## config.mk

```make
export PLATFORM = ihp-sg13g2
export DESIGN_NAME = secuenciador_matriz_4x4
export DESIGN_NICKNAME = d
export VERILOG_FILES = /design/src/rtl/secuenciador_matriz_4x4.sv
export SDC_FILE = /design/constraint.sdc
export NUM_CORES = 2
export LEC_CHECK = 0
export ABC_AREA = 1
export BUFFER_PORTS_ARGS = -buffer_cell sg13g2_buf_2
export CORE_MARGIN = 22
export CORE_UTILIZATION = 60
export DETAILED_ROUTE_END_ITERATION = 8
export PLACE_DENSITY = 0.9
export SLEW_MARGIN = 25
export SYNTH_ARGS = -nofsm -noshare
export SYNTH_HDL_FRONTEND = slang
export SYNTH_SLANG_ARGS = --single-unit
```

## constraint.sdc

```tcl
create_clock -name CLK -period 1.8 [get_ports CLK]
set_input_delay 0.36 -clock CLK [delete_from_list [all_inputs] [get_ports CLK]]
set_output_delay 0.36 -clock CLK [all_outputs]
set_load 0.1 [all_outputs]
```

## src/rtl/secuenciador_matriz_4x4.sv

```systemverilog
// Sequencer for a complex 4x4 matrix product through an external multiplier.
// Optional WAIT watchdog enabled by defining SECUENCIADOR_TIMEOUT_EN.
module secuenciador_matriz_4x4 #(
  parameter int Width = 8
) (
  input  logic               CLK,
  input  logic               MasterReset,
  input  logic               LoadEn,
  input  logic               LoadSel,
  input  logic [3:0]         LoadAddr,
  input  logic [Width-1:0]   LoadReal,
  input  logic [Width-1:0]   LoadImag,
  input  logic               Start,
  output logic               Busy,
  output logic               Done,
  output logic               MulEnable,
  output logic               MulStart,
  output logic [4*Width-1:0] FilaReal,
  output logic [4*Width-1:0] FilaImag,
  output logic [4*Width-1:0] ColumReal,
  output logic [4*Width-1:0] ColumImag,
  input  logic               MulListo,
  input  logic [Width-1:0]   MulOutReal,
  input  logic [Width-1:0]   MulOutImag,
  input  logic               MulError,
  input  logic [3:0]         RdAddr,
  output logic [Width-1:0]   RdReal,
  output logic [Width-1:0]   RdImag,
  output logic [15:0]        ErrorMask,
  output logic               ErrorAny
);
  typedef enum logic [2:0] {
    IDLE, ISSUE, WAIT, CAPTURE, RELEASE, DONE
  } state_t;

  state_t state, state_nx;
  logic [3:0] idx, nx_idx;
  logic [Width-1:0] a_re [16];
  logic [Width-1:0] a_im [16];
  logic [Width-1:0] b_re [16];
  logic [Width-1:0] b_im [16];
  logic [Width-1:0] c_re [16];
  logic [Width-1:0] c_im [16];
  logic [Width-1:0] a_re_f [16];
  logic [Width-1:0] a_im_f [16];
  logic [Width-1:0] b_re_f [16];
  logic [Width-1:0] b_im_f [16];
  logic [4*Width-1:0] fr_nx, fi_nx, cr_nx, ci_nx;
  logic busy, done, idle_like, load_ok, start_ok;
  logic [15:0] err_mask;
`ifdef SECUENCIADOR_TIMEOUT_EN
  logic [7:0] wd;
`endif

  assign idle_like = (state == IDLE) || (state == DONE);
  assign load_ok   = idle_like && LoadEn;
  assign start_ok  = idle_like && Start;
  assign nx_idx    = (state == RELEASE) ? idx + 4'd1 : 4'd0;

  // A write coinciding with Start is forwarded so element 0 sees it.
  always_comb begin
    for (int n = 0; n < 16; n++) begin
      a_re_f[n] = a_re[n];
      a_im_f[n] = a_im[n];
      b_re_f[n] = b_re[n];
      b_im_f[n] = b_im[n];
    end
    if (load_ok && !LoadSel) begin
      a_re_f[LoadAddr] = LoadReal;
      a_im_f[LoadAddr] = LoadImag;
    end
    if (load_ok && LoadSel) begin
      b_re_f[LoadAddr] = LoadReal;
      b_im_f[LoadAddr] = LoadImag;
    end
    fr_nx = '0;
    fi_nx = '0;
    cr_nx = '0;
    ci_nx = '0;
    for (int k = 0; k < 4; k++) begin
      fr_nx[k*Width +: Width] = a_re_f[{nx_idx[3:2], 2'(k)}];
      fi_nx[k*Width +: Width] = a_im_f[{nx_idx[3:2], 2'(k)}];
      cr_nx[k*Width +: Width] = b_re_f[{2'(k), nx_idx[1:0]}];
      ci_nx[k*Width +: Width] = b_im_f[{2'(k), nx_idx[1:0]}];
    end
  end

  always_comb begin
    state_nx = state;
    unique case (state)
      IDLE, DONE: if (Start) state_nx = ISSUE;
      ISSUE:      state_nx = WAIT;
      WAIT: begin
        if (MulListo) state_nx = CAPTURE;
`ifdef SECUENCIADOR_TIMEOUT_EN
        else if (wd == 8'hFF) state_nx = RELEASE;
`endif
      end
      CAPTURE:    state_nx = RELEASE;
      RELEASE: begin
        if (!MulListo) state_nx = (idx == 4'd15) ? DONE : ISSUE;
      end
      default:    state_nx = IDLE;
    endcase
  end

  always_ff @(posedge CLK) begin
    if (MasterReset) begin
      state    <= IDLE;
      idx      <= '0;
      busy     <= 1'b0;
      done     <= 1'b0;
      err_mask <= '0;
      FilaReal <= '0;
      FilaImag <= '0;
      ColumReal <= '0;
      ColumImag <= '0;
      for (int n = 0; n < 16; n++) begin
        a_re[n] <= '0;
        a_im[n] <= '0;
        b_re[n] <= '0;
        b_im[n] <= '0;
        c_re[n] <= '0;
        c_im[n] <= '0;
      end
`ifdef SECUENCIADOR_TIMEOUT_EN
      wd <= '0;
`endif
    end else begin
      state <= state_nx;
      if (load_ok && !LoadSel) begin
        a_re[LoadAddr] <= LoadReal;
        a_im[LoadAddr] <= LoadImag;
      end
      if (load_ok && LoadSel) begin
        b_re[LoadAddr] <= LoadReal;
        b_im[LoadAddr] <= LoadImag;
      end
      if (start_ok) begin
        busy     <= 1'b1;
        done     <= 1'b0;
        err_mask <= '0;
      end
      if (state_nx == ISSUE) begin
        idx       <= nx_idx;
        FilaReal  <= fr_nx;
        FilaImag  <= fi_nx;
        ColumReal <= cr_nx;
        ColumImag <= ci_nx;
      end
      if (state == CAPTURE) begin
        c_re[idx]     <= MulOutReal;
        c_im[idx]     <= MulOutImag;
        err_mask[idx] <= MulError;
      end
      if (state == RELEASE && !MulListo && idx == 4'd15) begin
        busy <= 1'b0;
        done <= 1'b1;
      end
`ifdef SECUENCIADOR_TIMEOUT_EN
      if (state == ISSUE) wd <= '0;
      else if (state == WAIT && wd != 8'hFF) wd <= wd + 8'd1;
      if (state == WAIT && !MulListo && wd == 8'hFF) begin
        c_re[idx]     <= '0;
        c_im[idx]     <= '0;
        err_mask[idx] <= 1'b1;
      end
`endif
    end
  end

  assign Busy      = busy;
  assign Done      = done;
  assign MulEnable = busy;
  assign MulStart  = (state == ISSUE);
  assign ErrorMask = err_mask;
  assign ErrorAny  = |err_mask;
  assign RdReal    = c_re[RdAddr];
  assign RdImag    = c_im[RdAddr];
endmodule

```

==> flow_summary.json <==
{
  "status": "complete, but fails checks",
  "violations": "fanout limit, setup timing",
  "path_class": "reg2reg",
  "core.rowCount": 101,
  "cts_made_buffers": 165,
  "synthCells": 5807,
  "endpoint_kind": "flip-flop",
  "slew_viol_final": 0,
  "setup_viol": 51,
  "place.gp.congestion": 0.516,
  "avgRoutedWirePerCell_um": 37.8,
  "taps": 0,
  "die-area_sq_um": 184000,
  "grt_max_degree": 17,
  "cap_viol_max_count": 0,
  "area_growth_pct": 23.0,
  "synthTopCellsByArea": "dfrbpq_1 (51%), nand2_1 (8.2%), nor2_1 (7.3%)",
  "critPathLaunchType": "flip-flop",
  "yosysWarnings": 1,
  "synth_top_area_cell": "dfrbpq_1",
  "synth_seq_cells": 921,
  "drv_fanout": 1,
  "nNetsFinal": 7585,
  "cpPeakStageDelay_ns": 0.37,
  "wl_um": 285000,
  "wl_metal3_um": 106000,
  "path_buf_inv": 5,
  "htreeDepth": 5,
  "io_pins": 212,
  "diodes": 0,
  "ir_drop_v": 0.0114,
  "grt_pass1_vias": 47174,
  "layout_setup_ws_ns": -0.128,
  "yosys-top-cells-count": "nand2_1 (1000), dfrbpq_1 (921), nor2_1 (891)",
  "drc": 0,
  "die_y_um": 429,
  "cts_tree": "built",
  "min_period_ns": 1.93,
  "min_period_over_period_pct": 107,
  "overflow": 0,
  "rsz0062_at_grt": "yes",
  "hpwl_um": 162000,
  "maxSlewHeadroom_pct": 80.8,
  "timing.fmax_mhz": 519,
  "required_ns": 2.06,
  "grt_use_total_pct": 16.8,
  "critPathMaxFanout": 7,
  "leakage_nw": 3380,
  "clock_latency_ns": 0.41,
  "core_sq_um": 147000,
  "ys_seq_area_share_pct": 50.7,
  "cp_cell_sequence": "inv_2, nand3_1, buf_1, inv_4, nand3b_1, nor3_1, nand2_2, buf_8, buf_1, o21ai_1",
  "antenna_found_initial": 1,
  "pre_cts_ws_ns": -0.259,
  "drt_first_pass_iters": 5,
  "first_iter_violations": 6647,
  "tightestPinTransition_ns": 0.480,
  "io_buffers": 211,
  "viasPerCell": 7.24,
  "clockBufferDepth": 4,
  "root_buffer": "buf_16",
  "path_delay_family": "simple AND/OR/NAND/NOR gates",
  "arrival_ns": 2.19,
  "finalHoldViolCount": 0,
  "hp-class": "in2reg",
  "detailroute.via_count": 54647,
  "die_w_um": 429,
  "cts.clk_slew.worst_paths_ns": 0.03,
  "fin_worst_skew_ns": 0.0143,
  "p_total_mw": 57.6,
  "grt_pass1_wl_um": 364000,
  "slowest_stage": "nor3_1",
  "synth.distinct_cells": 31,
  "ys.flop_type": "dfrbpq_1",
  "syn_area_per_cell_sq_um": 15.3,
  "syn_area_sq_um": 89000,
  "synth.most_common_cell": "nand2_1",
  "fillers": 5169,
  "start_util_pct": 60.6,
  "ant_nets": 0,
  "metal4_length_um": 59700,
  "drive_gt1_share_pct": 16.7,
  "cts_hold_buffers": 0,
  "wl_metal2_um": 117000,
  "synth.top_cell.area_share_pct": 50.7,
  "cts.sinks": 921,
  "power.density_nw_per_um2": 526,
  "cp_common_cell": "buf_1"
}
-- sequential cells by signal, indices dropped and copies added, names as in the netlist --
signal     count
Done           1
b_im         128
idx            4
ErrorMask     16
Busy           1
FilaImag      32
c_re         128
b_re         128
state          3
FilaReal      32
c_im         128
a_re         128
ColumReal     32
ColumImag     32
a_im         128
-- worst reg2reg max path: cells and delay by family (launching register included) --
family | cells | stage delay, ns
and+or+nand+nor | 4 | 0.90
AOI/OAI and AO/OA | 1 | 0.15
DFF | 1 | 0.21
buffers and inverters | 5 | 0.52
-- cells by family after synthesis --
kind of cell | synth area share (%)
and+or+nand+nor | 28.2
AOI/OAI and AO/OA | 11.5
DFF | 50.7
buffers and inverters | 9.55
other | 0.00815
-- per-layer routing --
layer | part of all wire (%) | GRT usage (%)
Metal3 | 37 | 23.4
Metal5 | 0.82 | 0.114
Metal4 | 21 | 4.49
Metal2 | 41 | 41.5
-- final cells by class --
type	instances	area, sq um	share of cell area (%)
multi-input combinational	4127	35900	32.8
clock inverter	1	5.44	0.00497
clock buffer	178	8070	7.37
sequential	921	45200	41.3
inverter	191	1210	1.10
tie	921	6680	6.10
timing repair buffer	1211	12500	11.4
-- per-stage QoR --
| stage | cell area (sq um) | hold WS, ns | util (%) | TNS [ns] | instances |
|---|---|---|---|---|---|
| 4_1_cts | 108000 | 0.115 | 73.4 | -0.00988 | 7484 |
| 2_1_floorplan | 96100 | 0.265 | - | -0.0998 | 6727 |
| 6_report | 110000 | 0.223 | 74.5 | -2.33 | 7550 |
| 3_3_place_gp | 99600 | 0.275 | 67.8 | -3.77 | 7295 |
| 3_5_place_dp | 99600 | 0.281 | 67.8 | -9.54 | 7297 |
| 5_1_grt | 110000 | 0.154 | 74.5 | -5.33 | 7550 |
-- repair_timing --
action,in CTS,in global routing
setup buffers,10,72
setup endpoints to repair,79,358
gates resized for setup,33,281
pin swaps,14,63
-- cell usage in the layout (no fill, tap or decap) --
master,instances
inv_4,16
buf_2,378
buf_8,92
inv_8,3
inv_2,25
buf_1,618
nand2b_1,159
inv_1,148
nor3_1,57
nor2_2,53
nor2b_2,76
a21oi_1,385
and2_1,6
tiehi,921
nor2_1,864
nand3b_1,7
a22oi_1,3
and2_2,2
nor3_2,8
nand2_2,126
buf_4,103
nor4_1,4
a21o_1,1
nand2_1,951
nand3_1,364
dfrbpq_1,880
o21ai_1,710
nand2b_2,110
a21oi_2,29
buf_16,198
nor2b_1,56
nand4_1,156
dfrbpq_2,41
-- final timing paths --
check                       startpoint                   endpoint  slack, ns  depth (start not counted)
max                state[2]$_SDFF_PP0_   c_im[6][2]$_SDFFCE_PN0P_      -0.13                         10
min                           MulError   ErrorMask[15]$_SDFF_PP0_       0.22                          3
max reg2reg        state[2]$_SDFF_PP0_   c_im[6][2]$_SDFFCE_PN0P_      -0.13                         10
min reg2reg  c_re[12][4]$_SDFFCE_PN0P_  c_re[12][4]$_SDFFCE_PN0P_       0.29                          2
-- where the power goes --
part / switching (mW) / internal [mW]
Combinational: 5.20 / 1.76
Clock: 7.32 / 14.4
Sequential: 0.302 / 28.6
Note: power is estimated with default switching activity, not from simulation.
